`config.mk`:
```
export PLATFORM = ihp-sg13g2
export DESIGN_NAME = fifo_rd_ctrl
export DESIGN_NICKNAME = d
export VERILOG_FILES = /design/src/rtl/fifo_rd_ctrl.sv
export SDC_FILE = /design/constraint.sdc
export NUM_CORES = 1
export LEC_CHECK = 0
export BUFFER_PORTS_ARGS = -buffer_cell sg13g2_buf_2
export CAP_MARGIN = 5
export CORE_MARGIN = 25
export CORE_UTILIZATION = 49
export DETAILED_ROUTE_END_ITERATION = 10
export PLACE_DENSITY = 0.72
export SLEW_MARGIN = 20
export SYNTH_ARGS = -nofsm -noshare
export SYNTH_HDL_FRONTEND = slang
export SYNTH_SLANG_ARGS = --single-unit
```
`constraint.sdc`:
```
create_clock -name clk_trg -period 4.4 [get_ports clk_trg]
set_clock_uncertainty 0.1 [all_clocks]
set_input_delay 0.22 -clock clk_trg [delete_from_list [all_inputs] [get_ports clk_trg]]
set_output_delay 0.22 -clock clk_trg [all_outputs]
set_load 0.03 [all_outputs]
```
`src/rtl/fifo_rd_ctrl.sv`:
```
`default_nettype none
// ============================================================================
// Module      : fifo_rd_ctrl
// Description : Read-side controller of the asynchronous FIFO, in the read
//               clock domain. Converts the synchronized Gray write pointer to
//               binary, issues RAM reads, and feeds a 2-entry output buffer
//               that covers the 1-cycle RAM read latency behind a
//               valid/ready interface. Returns a registered Gray read pointer
//               for the write-domain synchronizer and reports empty,
//               almost-empty and fill level.
// Revision    : 1.0 - initial release
// ----------------------------------------------------------------------------
// Parameters  : ADDR_WIDTH    RAM address width (depth = 2**ADDR_WIDTH)
//               DATA_WIDTH    word width
//               AEMPTY_THRESH almost_empty asserts when rd_level <= this
// Macro       : FIFO_RD_AEMPTY_EN - when defined, almost_empty is computed;
//               when undefined, almost_empty is tied low and AEMPTY_THRESH
//               has no effect.
// Ports       : clk_trg          read-domain clock
//               rst_trg          synchronous active-high reset
//               wr_ptr_gray_sync write pointer (Gray), synchronized to clk_trg
//               rd_ptr_gray      registered Gray read pointer
//               ram_rd_en        RAM read strobe
//               ram_rd_addr      RAM read address
//               ram_rd_data      RAM read data (valid cycle after ram_rd_en)
//               m_valid/m_ready  output handshake
//               m_data           output word (buffer head)
//               empty            no unread words left in RAM
//               almost_empty     rd_level <= AEMPTY_THRESH
//               rd_level         RAM unread + in flight + buffered words
// ============================================================================
module fifo_rd_ctrl #(
   parameter int ADDR_WIDTH    = 8,
   parameter int DATA_WIDTH    = 32,
   parameter int AEMPTY_THRESH = 2
) (
   input  logic                  clk_trg,
   input  logic                  rst_trg,
   input  logic [ADDR_WIDTH:0]   wr_ptr_gray_sync,
   output logic [ADDR_WIDTH:0]   rd_ptr_gray,
   output logic                  ram_rd_en,
   output logic [ADDR_WIDTH-1:0] ram_rd_addr,
   input  logic [DATA_WIDTH-1:0] ram_rd_data,
   output logic                  m_valid,
   input  logic                  m_ready,
   output logic [DATA_WIDTH-1:0] m_data,
   output logic                  empty,
   output logic                  almost_empty,
   output logic [ADDR_WIDTH:0]   rd_level
);

   localparam int c_PTR_W = ADDR_WIDTH + 1;

   // State encoding equals the number of buffered words.
   typedef enum logic [1:0] {
      S_EMPTY = 2'd0,
      S_ONE   = 2'd1,
      S_TWO   = 2'd2
   } occ_state_t;

   occ_state_t              r_state;
   occ_state_t              w_state_nxt;
   logic [c_PTR_W-1:0]      r_rd_bin;
   logic [c_PTR_W-1:0]      w_rd_bin_nxt;
   logic [c_PTR_W-1:0]      r_rd_ptr_gray;
   logic                    r_inflight;
   logic [DATA_WIDTH-1:0]   r_buf0;        // head entry
   logic [DATA_WIDTH-1:0]   r_buf1;        // second entry
   logic [DATA_WIDTH-1:0]   w_buf0_nxt;
   logic [DATA_WIDTH-1:0]   w_buf1_nxt;
   logic [c_PTR_W-1:0]      w_wr_bin;
   logic [c_PTR_W-1:0]      w_ram_words;
   logic [1:0]              w_occ;
   logic [2:0]              w_busy;
   logic                    w_arrive;
   logic                    w_pop;

   // Gray to binary: each binary bit is the XOR of all Gray bits at or above it.
   for (genvar i = 0; i < c_PTR_W; i++) begin : g_gray2bin
      assign w_wr_bin[i] = ^wr_ptr_gray_sync[c_PTR_W-1:i];
   end

   assign w_ram_words = w_wr_bin - r_rd_bin;
   assign w_occ       = r_state;
   assign w_busy      = {1'b0, w_occ} + {2'b00, r_inflight};

   // A read is issued only if a buffer slot is guaranteed free from registered
   // state alone, so m_ready never reaches the RAM strobe combinationally.
   // The cost is that a word in flight plus a word held blocks the next read
   // even when that held word is being popped.
   assign ram_rd_en    = !rst_trg && (w_ram_words != '0) && (w_busy < 3'd2);
   assign ram_rd_addr  = r_rd_bin[ADDR_WIDTH-1:0];
   assign w_rd_bin_nxt = ram_rd_en ? (r_rd_bin + c_PTR_W'(1)) : r_rd_bin;

   assign rd_ptr_gray = r_rd_ptr_gray;
   assign empty       = (r_rd_ptr_gray == wr_ptr_gray_sync);
   assign rd_level    = w_ram_words + c_PTR_W'(r_inflight) + c_PTR_W'(w_occ);

`ifdef FIFO_RD_AEMPTY_EN
   assign almost_empty = (rd_level <= c_PTR_W'(AEMPTY_THRESH));
`else
   assign almost_empty = 1'b0;
`endif

   assign m_valid  = (r_state != S_EMPTY);
   assign m_data   = r_buf0;
   assign w_arrive = r_inflight;
   assign w_pop    = m_valid && m_ready;

   always_ff @(posedge clk_trg) begin
      if (rst_trg) begin
         r_state       <= S_EMPTY;
         r_rd_bin      <= '0;
         r_rd_ptr_gray <= '0;
         r_inflight    <= 1'b0;
         r_buf0        <= '0;
         r_buf1        <= '0;
      end else begin
         r_state       <= w_state_nxt;
         r_rd_bin      <= w_rd_bin_nxt;
         r_rd_ptr_gray <= w_rd_bin_nxt ^ (w_rd_bin_nxt >> 1);
         r_inflight    <= ram_rd_en;
         r_buf0        <= w_buf0_nxt;
         r_buf1        <= w_buf1_nxt;
      end
   end

   // Output buffer: arrivals go to the tail, pops take the head. Arrival in
   // S_TWO cannot happen because no read is issued while two slots are busy.
   always_comb begin
      w_state_nxt = r_state;
      w_buf0_nxt  = r_buf0;
      w_buf1_nxt  = r_buf1;
      case (r_state)
         S_EMPTY: begin
            if (w_arrive) begin
               w_buf0_nxt  = ram_rd_data;
               w_state_nxt = S_ONE;
            end
         end
         S_ONE: begin
            case ({w_arrive, w_pop})
               2'b10: begin
                  w_buf1_nxt  = ram_rd_data;
                  w_state_nxt = S_TWO;
               end
               2'b01: begin
                  w_state_nxt = S_EMPTY;
               end
               2'b11: begin
                  // Head leaves and the new word takes its place.
                  w_buf0_nxt  = ram_rd_data;
               end
               default: begin
               end
            endcase
         end
         S_TWO: begin
            if (w_pop) begin
               w_buf0_nxt  = r_buf1;
               w_state_nxt = S_ONE;
            end
         end
         default: begin
            w_state_nxt = S_EMPTY;
         end
      endcase
   end

endmodule
`default_nettype wire

```
==> flow_metrics.py, run 1 <==
metrics = {
    "worst_setup_path": {
        "worstSetupStartpointType": "input pin",
        "arrival_ns": 2.79,
        "path_cells": "buf_2, xnor2_1, xnor2_1, buf_1, or4_1, nand4_1, a21o_2, nand2_1, xnor2_1, a221oi_1, nand3b_1, o21ai_1, a21oi_1, nor3_1, xnor2_1, buf_2",
        "cp_slowest_cell": "nand3b_1",
        "worst-path-max-fanout": 8,
        "slowest_delay_ns": 0.33,
        "required_ns": 4.08,
        "critPathKind": "in -> out",
        "cpMostUsedCell": "xnor2_1",
        "setup.worst_path.end_class": "primary output",
    },
    "drt": {
        "avgRoutedWirePerCell_um": 24.28,
        "drc_errors": 0,
        "drt_iter0_drc": 262,
        "vias_per_cell": 5.669,
        "vias": 4943,
        "dr.pass1.iters": 4,
        "ant_nets": 0,
        "wl_um": 21170,
    },
    "pwr": {
        "netSwitchingFraction_pct": 23.95,
        "irDropWorstVdd_mv": 5.942,
        "p_int_mw": 1.830,
        "comb_power_share_pct": 20.3,
        "leakage_nw": 494.0,
        "seq_power_share_pct": 46.4,
        "pwr-share-clk_pct": 33.3,
        "p_sw_mw": 0.5762,
        "power_density_nw_per_um2": 200.0,
    },
    "logic_synthesis": {
        "yosysSeqAreaShare_pct": 43.03,
        "ys.flop_type": "dfrbpq_1",
        "synth_warnings": 1,
        "syn_area_per_cell_um2": 14.80,
        "synth-seq-cells": 84,
        "syn-cell-area_um2": 9564,
        "synth_top_area_share_pct": 43.03,
        "synth_area_leaders": "dfrbpq_1 (43%), nand2_1 (7.1%), xnor2_1 (5.9%)",
        "syn_inst": 646,
        "ys_types": 37,
        "ys_top_cells_by_count": "nand2_1 (94), dfrbpq_1 (84), nor2_1 (58), a21oi_1 (55), buf_1 (51)",
        "synth_most_common_cell": "nand2_1",
        "synth_top_area_cell": "dfrbpq_1",
    },
    "flow_run": {
        "max_cap_viol_count": 0,
    },
    "floorplan": {
        "coreArea_um2": 18940,
        "die_h_um": 189.7,
        "tap_cells": 0,
        "die_area_um2": 35990,
        "rows": 36,
        "start_util_pct": 50.49,
        "ioPinCount": 106,
        "die_width_um": 189.7,
    },
    "global_route": {
        "grt_pass1_vias": 5101,
        "grt_max_degree": 17,
        "grt_pass1_wl_um": 33260,
        "grt.overflow.total": 0,
        "antenna_found_initial": 0,
        "grtUsageTotal_pct": 7.903,
    },
    "timing": {
        "rsz0062_at_grt": "no",
        "fin_crit_ns": 3.110,
        "final.setup.worst_slack_ns": 1.290,
        "max_freq_ghz": 0.3216,
        "post-route-period-util_pct": 70.67,
        "timing_hold_violations_final": 0,
        "worstMarginPinSlew_ns": 0.3572,
        "finalSetupTns_ns": 0,
        "finalSetupViolCount": 0,
        "drv_slew": 0,
        "drv_fanout": 1,
        "slew_headroom_pct": 85.75,
    },
    "final_layout": {
        "drive_gt1_share_pct": 14.68,
        "nNetsFinal": 906,
        "diodes": 0,
        "fillCellCount": 1020,
        "area_growth_pct": 25.82,
    },
    "status": {
        "outcome": "finished, violations left",
        "violations": "fanout limit",
    },
    "clock_tree": {
        "cts.path.max_buffers": 2,
        "htreeDepth": 4,
        "tritoncts": "built",
        "clk_latency_ns": 0.29,
        "cts_resized": 0,
        "cts_sinks": 84,
        "cts.root.buffer_cell": "buf_8",
        "numCtsBuffers": 17,
        "clk_pin_slew_ns": 0.03,
    },
    "placement": {
        "io_buffers": 104,
        "dpl.hpwl_um": 17170,
        "pre_cts_slack_ns": 1.246,
        "gp_congestion": 0.5201,
    },
    "hold_path": {
        "hold_path_class": "in -> reg",
    },
}
## worst max-delay path: cells and delay by family
family / cells / cell delay, ns
AND/OR/NAND/NOR: 5 / 0.81
XOR/XNOR: 4 / 0.77
AO/OA/AOI/OAI: 4 / 0.57
buffers and inverters: 3 / 0.42
## cell usage in the layout (no fill, tap or decap), types with 8 or more instances in the layout
cell,n
a221oi_1,33
dlygate4sd3_1,11
inv_1,25
nand3_1,13
buf_1,60
mux2_1,17
xnor2_1,39
nor2_1,58
a21oi_1,55
nor3_1,49
tiehi,84
o21ai_1,22
xor2_1,8
nand2_1,94
buf_16,16
nor2b_1,11
and2_1,40
dfrbpq_1,84
nand4_1,9
buf_2,104
## metal layers
metal / global-route usage [%] / routed length [µm] / vias to the layer above
Metal1: - / - / 2635
Metal2: 19.70 / 11380 / 2219
Metal3: 12.66 / 9471 / 89
Metal4: 0 / 318 / 0
Metal5: 0 / 0 / -
## registers in the layout (all words and copies together), names as in the netlist
register / count
r_state: 2
r_buf1: 32
m_data: 32
r_inflight: 1
r_rd_bin: 9
rd_ptr_gray: 8
## what timing repair did
action                                  in CTS  in global routing
hold buffers                                10                  1
endpoints found under the hold margin       10                  1
endpoints found under the setup margin       0                  0
setup buffers                                0                  0
## final timing paths
path | from | end | slack, ns | cells past startpoint
hold / removal | ram_rd_data[13] | r_buf1[13] | 0.01 | 3
setup / recovery | wr_ptr_gray_sync[7] | rd_level[5] | 1.29 | 16
hold reg to reg | r_buf1[5] | r_buf1[5] | 0.20 | 2
setup reg to reg | r_rd_bin[0] | rd_ptr_gray[3] | 1.51 | 14
## area by class of cell
class / instances / area [µm²] / area share, %
timing repair buffer: 175 / 1559 / 12.95
inverter: 14 / 78.02 / 0.6484
clock buffer: 17 / 749.3 / 6.227
multi-input combinational: 485 / 4850 / 40.30
tie: 85 / 616.9 / 5.127
sequential: 84 / 4115 / 34.20
clock inverter: 12 / 65.32 / 0.5428
## through the flow
stage	hold slack (ns)	cell area [µm²]	power, mW	cells	utilization [%]
after floorplan	0.1781	10170	1.459	729	-
after global placement	0.1846	11040	1.600	832	58.28
after detailed placement	0.1913	11040	1.611	832	58.28
after CTS	0.0006541	12020	2.425	871	63.44
after global routing	0.006141	12030	2.502	872	63.52
final	0.01261	12030	2.406	872	63.52
## kinds of logic after synthesis
kind of cell | count (synthesis) | synth area share [%]
AND/OR/NAND/NOR | 302 | 26.85
AO/OA/AOI/OAI | 119 | 13.51
flip-flops | 84 | 43.03
buffers and inverters | 75 | 6.109
XOR/XNOR | 47 | 7.133
multiplexers | 17 | 3.225
other | 2 | 0.1518
## power groups by stage
| stage | logic, mW | registers [mW] | clock network [mW] |
|---|---|---|---|
| 2_1_floorplan | 0.305 | 1.15 | 0 |
| 3_3_place_gp | 0.476 | 1.12 | 0 |
| 6_report | 0.488 | 1.12 | 0.801 |
| 5_1_grt | 0.535 | 1.12 | 0.847 |
| 3_5_place_dp | 0.485 | 1.13 | 0 |
| 4_1_cts | 0.493 | 1.12 | 0.815 |
No activity file was read; power rests on OpenSTA's default activity.
==> run 2: changes to the inputs <==
==> constraint.sdc (replaced) <==
create_clock -name clk_trg -period 2.99 [get_ports clk_trg]
set_clock_uncertainty 0.1 [all_clocks]
set_input_delay 0.1495 -clock clk_trg [delete_from_list [all_inputs] [get_ports clk_trg]]
set_output_delay 0.1495 -clock clk_trg [all_outputs]
set_load 0.03 [all_outputs]
==> flow_metrics.py, run 2 (synthesis gave the netlist of run 1 again) <==
metrics = {
    "worst_setup_path": {
        "arrival_ns": 2.54,
        "worst-path-max-fanout": 8,
        "r2r_slack_ns": 0.30,
        "reg2reg_depth": 15,
        "worstSetupStartpointType": "input pin",
        "worstSetupEndpoint": "ram_rd_en",
        "setup.worst_path.end_class": "primary output",
        "crit_start": "wr_ptr_gray_sync[7]",
        "critPathKind": "in -> out",
        "required_ns": 2.74,
        "rr_startpoint": "r_rd_bin[0]",
        "r2r_end": "rd_ptr_gray[5]",
    },
    "pwr": {
        "comb_power_share_pct": 20.9,
        "power_density_nw_per_um2": 285.7,
        "p_int_mw": 2.719,
        "seq_power_share_pct": 46.1,
        "netSwitchingFraction_pct": 23.79,
        "pwr-share-clk_pct": 33.0,
        "irDropWorstVdd_mv": 23.39,
        "p_sw_mw": 0.8491,
        "leakage_nw": 478.9,
    },
    "timing": {
        "max_freq_ghz": 0.3584,
        "post-route-period-util_pct": 93.31,
        "drv_slew": 0,
        "finalSetupTns_ns": 0,
        "slew_headroom_pct": 86.06,
        "timing_hold_violations_final": 0,
        "finalSetupViolCount": 0,
        "worstMarginPinSlew_ns": 0.3495,
        "rsz0062_at_grt": "no",
        "fin_crit_ns": 2.790,
        "final.setup.worst_slack_ns": 0.2001,
        "drv_fanout": 1,
    },
    "final_layout": {
        "multi_input_area_um2": 4857,
        "regArea_um2": 4117,
        "fillCellCount": 968,
        "diodes": 0,
        "area_growth_pct": 30.62,
        "nNetsFinal": 939,
        "final_util_pct": 65.95,
        "most-common-layout-cells": "buf_2 (106), nand2_1 (94), tiehi (84)",
        "layout_commonest_cell": "buf_2",
        "drive_gt1_share_pct": 14.81,
    },
    "floorplan": {
        "die_area_um2": 35990,
        "rows": 36,
        "die_h_um": 189.7,
        "start_util_pct": 50.49,
        "coreArea_um2": 18940,
        "die_width_um": 189.7,
        "ioPinCount": 106,
        "tap_cells": 0,
    },
    "global_route": {
        "grt_max_degree": 17,
        "grt_pass1_wl_um": 33690,
        "grt.overflow.total": 0,
        "grt_pass1_vias": 5197,
        "grtUsageTotal_pct": 8.011,
        "antenna_found_initial": 0,
    },
    "drt": {
        "dr_wl_metal3_um": 9131,
        "metal4_length_um": 643,
        "ant_nets": 0,
        "vias_per_cell": 5.670,
        "drt_iter0_drc": 394,
        "wl_um": 21530,
        "drc_errors": 0,
        "wl_metal2_um": 11740,
        "dr.pass1.iters": 4,
        "vias": 5131,
        "avgRoutedWirePerCell_um": 23.79,
    },
    "clock_tree": {
        "cts.path.max_buffers": 2,
        "numCtsBuffers": 17,
        "clk_latency_ns": 0.30,
        "tritoncts": "built",
        "htreeDepth": 4,
        "clk_pin_slew_ns": 0.03,
        "cts_sinks": 84,
        "cts.root.buffer_cell": "buf_8",
    },
    "flow_run": {
        "max_cap_viol_count": 0,
    },
    "placement": {
        "dpl.hpwl_um": 17340,
        "io_buffers": 104,
        "pre_cts_slack_ns": 0.04762,
        "gp_congestion": 0.5259,
    },
    "status": {
        "outcome": "finished, violations left",
        "violations": "fanout limit",
    },
    "hold_path": {
        "hold_path_class": "in -> reg",
    },
}
==> run 2: layer usage <==
layer   global-route usage (%)  vias to the layer above  part of all wire (%)
Metal3                   11.94                      119                    42
Metal5                       0                        -                 0.070
Metal2                   21.12                     2308                    55
Metal4                       0                        2                   3.0
Metal1                       -                     2702                     -
==> run 2: metrics by stage <==
step           power, mW  hold WS [ns]  instance area, µm²  instances
2_1_floorplan      2.147        0.1076               10170        729
3_3_place_gp       2.350        0.1863               11070        836
3_5_place_dp       2.364        0.1928               11070        836
4_1_cts            3.579       0.01488               12420        898
5_1_grt            3.706       0.03149               12490        905
6_report           3.569       0.02545               12490        905
==> run 2: area by class of cell <==
cell class                      count  share of cell area, %
Timing Repair Buffer              208                  16.08
Inverter                           14                 0.6245
Clock buffer                       17                  5.999
Sequential cell                    84                  32.96
Tie cell                           85                  4.938
Multi-Input combinational cell    485                  38.88
Clock inverter                     12                 0.5229
==> run 2: what timing repair did <==
action	4_1_cts	5_1_grt
endpoints found under the setup margin	0	12
setup buffers	0	7
resized for setup	0	3
hold buffers	33	0
endpoints found under the hold margin	35	0
==> run 2: how the worst min path moves through the flow <==
stage,from,end,slack (ns),cells after the start
after floorplan,m_ready,r_state[1],0.11,1
after global placement,r_buf1[29],r_buf1[29],0.19,2
after detailed placement,r_buf1[6],r_buf1[6],0.19,2
after CTS,rst_trg,rd_ptr_gray[1],0.01,3
after global routing,rst_trg,rd_ptr_gray[0],0.03,4
final,rst_trg,rd_ptr_gray[1],0.03,3
==> run 2: power groups by stage <==
stage	clock network (mW)	logic [mW]	registers, mW
floorplan	0	0.449	1.70
global placement	0	0.694	1.66
detailed placement	0	0.706	1.66
CTS	1.20	0.735	1.64
global route	1.24	0.813	1.65
finish	1.18	0.745	1.65
==> run 2: worst max-delay path, stage by stage <==
cell and delay, ns:
buf_2 0.08, xnor2_1 0.22, xnor2_1 0.19, buf_1 0.19, or4_1 0.14, nand4_1 0.12
a21o_2 0.18, a21oi_1 0.18, xnor2_1 0.16, nor3_1 0.11, a21oi_1 0.07, nor4_1 0.22
and4_1 0.30, nor2_1 0.10, buf_2 0.13
==> run 3: changes to the inputs <==
--- a/config.mk
+++ b/config.mk
@@ -10,8 +10,10 @@
 export CORE_MARGIN = 25
 export CORE_UTILIZATION = 49
 export DETAILED_ROUTE_END_ITERATION = 10
+export MAX_ROUTING_LAYER = Metal4
 export PLACE_DENSITY = 0.72
 export SLEW_MARGIN = 20
 export SYNTH_ARGS = -nofsm -noshare
 export SYNTH_HDL_FRONTEND = slang
 export SYNTH_SLANG_ARGS = --single-unit
+export TNS_END_PERCENT = 100
==> flow_metrics.py, run 3 (synthesis gave the netlist of run 1 again) <==
metrics = {
    "status": {
        "outcome": "finished, violations left",
        "violations": "fanout limit",
    },
    "drt": {
        "wl_metal2_um": 11770,
        "dr_wl_metal3_um": 9131,
        "dr.pass1.iters": 5,
        "avgRoutedWirePerCell_um": 23.85,
        "vias": 5136,
        "drt_iter0_drc": 332,
        "metal4_length_um": 680,
        "vias_per_cell": 5.675,
        "wl_um": 21580,
        "ant_nets": 0,
        "drc_errors": 0,
    },
    "clock_tree": {
        "tritoncts": "built",
        "cts.root.buffer_cell": "buf_8",
        "htreeDepth": 4,
        "clk_latency_ns": 0.29,
        "cts_sinks": 84,
        "numCtsBuffers": 17,
        "clk_pin_slew_ns": 0.03,
        "cts.path.max_buffers": 2,
    },
    "placement": {
        "gp_congestion": 0.6535,
        "dpl.hpwl_um": 17340,
        "place_area_um2": 11070,
        "pre_cts_slack_ns": 0.04762,
        "io_buffers": 104,
    },
    "timing": {
        "drv_fanout": 1,
        "post-route-period-util_pct": 93.13,
        "finalSetupTns_ns": 0,
        "slew_headroom_pct": 86.31,
        "worstMarginPinSlew_ns": 0.3432,
        "fin_crit_ns": 2.785,
        "rsz0062_at_grt": "no",
        "timing_hold_violations_final": 0,
        "holdWs_ns": 0.02965,
        "finalSetupViolCount": 0,
        "drv_slew": 0,
        "final.setup.worst_slack_ns": 0.2053,
        "max_freq_ghz": 0.3591,
    },
    "final_layout": {
        "nNetsFinal": 939,
        "layout_commonest_cell": "buf_2",
        "stdcell_area_um2": 12490,
        "diodes": 0,
        "area_growth_pct": 30.62,
        "drive_gt1_share_pct": 14.81,
        "fillCellCount": 968,
        "most-common-layout-cells": "buf_2 (106), nand2_1 (94), tiehi (84)",
    },
    "pwr": {
        "p_sw_mw": 0.8486,
        "comb_power_share_pct": 20.9,
        "pwr-share-clk_pct": 33.0,
        "irDropWorstVdd_mv": 23.38,
        "power_mw": 3.568,
        "p_int_mw": 2.719,
        "power_density_nw_per_um2": 285.7,
        "netSwitchingFraction_pct": 23.78,
        "leakage_nw": 478.9,
        "seq_power_share_pct": 46.1,
    },
    "global_route": {
        "grtUsageTotal_pct": 11.09,
        "antenna_found_initial": 0,
        "grt_max_degree": 17,
        "grt_pass1_vias": 5221,
        "grt.overflow.total": 0,
        "grt_pass1_wl_um": 33780,
    },
    "hold_path": {
        "hold_path_class": "in -> reg",
    },
    "floorplan": {
        "die_h_um": 189.7,
        "tap_cells": 0,
        "die_width_um": 189.7,
        "rows": 36,
        "start_util_pct": 50.49,
        "die_area_um2": 35990,
        "ioPinCount": 106,
        "coreArea_um2": 18940,
    },
    "worst_setup_path": {
        "required_ns": 2.74,
        "worst-path-max-fanout": 8,
        "slowest_delay_ns": 0.31,
        "critPathKind": "in -> out",
        "cp_slowest_cell": "and4_1",
        "setup.worst_path.end_class": "primary output",
        "arrival_ns": 2.54,
        "worstSetupStartpointType": "input pin",
        "cpMostUsedCell": "xnor2_1",
        "path_cells": "buf_2, xnor2_1, xnor2_1, buf_1, or4_1, nand4_1, a21o_2, a21oi_1, xnor2_1, nor3_1, a21oi_1, nor4_1, and4_1, nor2_1, buf_2",
    },
    "flow_run": {
        "max_cap_viol_count": 0,
    },
}
==> run 3: cell counts in the layout (fill, tap and decap cells not counted) <==
No cell type changed its count.
==> run 3: per-layer routing <==
layer	GRT usage (%)	part of all wire (%)
Metal2	21.02	55
Metal3	11.98	42
Metal5	-	0
Metal4	0	3.2
==> run 3: cell type report <==
cell class | instances | area (µm²) | share of cell area (%)
inverters | 14 | 78.02 | 0.6245
clock inverters | 12 | 65.32 | 0.5229
repair buffers | 208 | 2009 | 16.08
flip-flops and latches | 84 | 4117 | 32.96
multi-input cells | 485 | 4857 | 38.88
clock buffers | 17 | 749.3 | 5.999
tie cells | 85 | 616.9 | 4.938
==> run 3: final timing paths <==
kind / start / end / slack (ns) / cells after the start
setup / recovery: wr_ptr_gray_sync[7] / ram_rd_en / 0.21 / 15
hold / removal: rst_trg / rd_ptr_gray[1] / 0.03 / 3
setup reg to reg: r_rd_bin[0] / rd_ptr_gray[5] / 0.33 / 17
hold reg to reg: r_buf1[25] / r_buf1[25] / 0.20 / 2
==> run 3: power by group through the flow <==
stage	clock, mW	combinational (mW)	sequential [mW]
5_1_grt	1.24	0.813	1.65
3_5_place_dp	0	0.706	1.66
2_1_floorplan	0	0.449	1.70
3_3_place_gp	0	0.694	1.66
4_1_cts	1.20	0.735	1.64
6_report	1.18	0.745	1.64
==> run 3: timing repair <==
item                                   CTS  global route
resized for setup                        0             3
hold buffers                            33             0
setup buffers                            0             7
endpoints found under the hold margin   35             0
setup endpoints to repair                0            12
==> run 3: worst max-delay path, delay by kind of cell <==
family / cells / cell delay (ns)
AO/OA/AOI/OAI: 3 / 0.43
XOR/XNOR: 3 / 0.57
AND/OR/NAND/NOR: 6 / 1.00
buffers and inverters: 3 / 0.40
==> run 3: metrics by stage <==
| stage | cells | utilization (%) |
|---|---|---|
| 6_report | 905 | 65.95 |
| 5_1_grt | 905 | 65.95 |
| 4_1_cts | 898 | 65.57 |
| 3_5_place_dp | 836 | 58.43 |
| 3_3_place_gp | 836 | 58.43 |
| 2_1_floorplan | 729 | - |
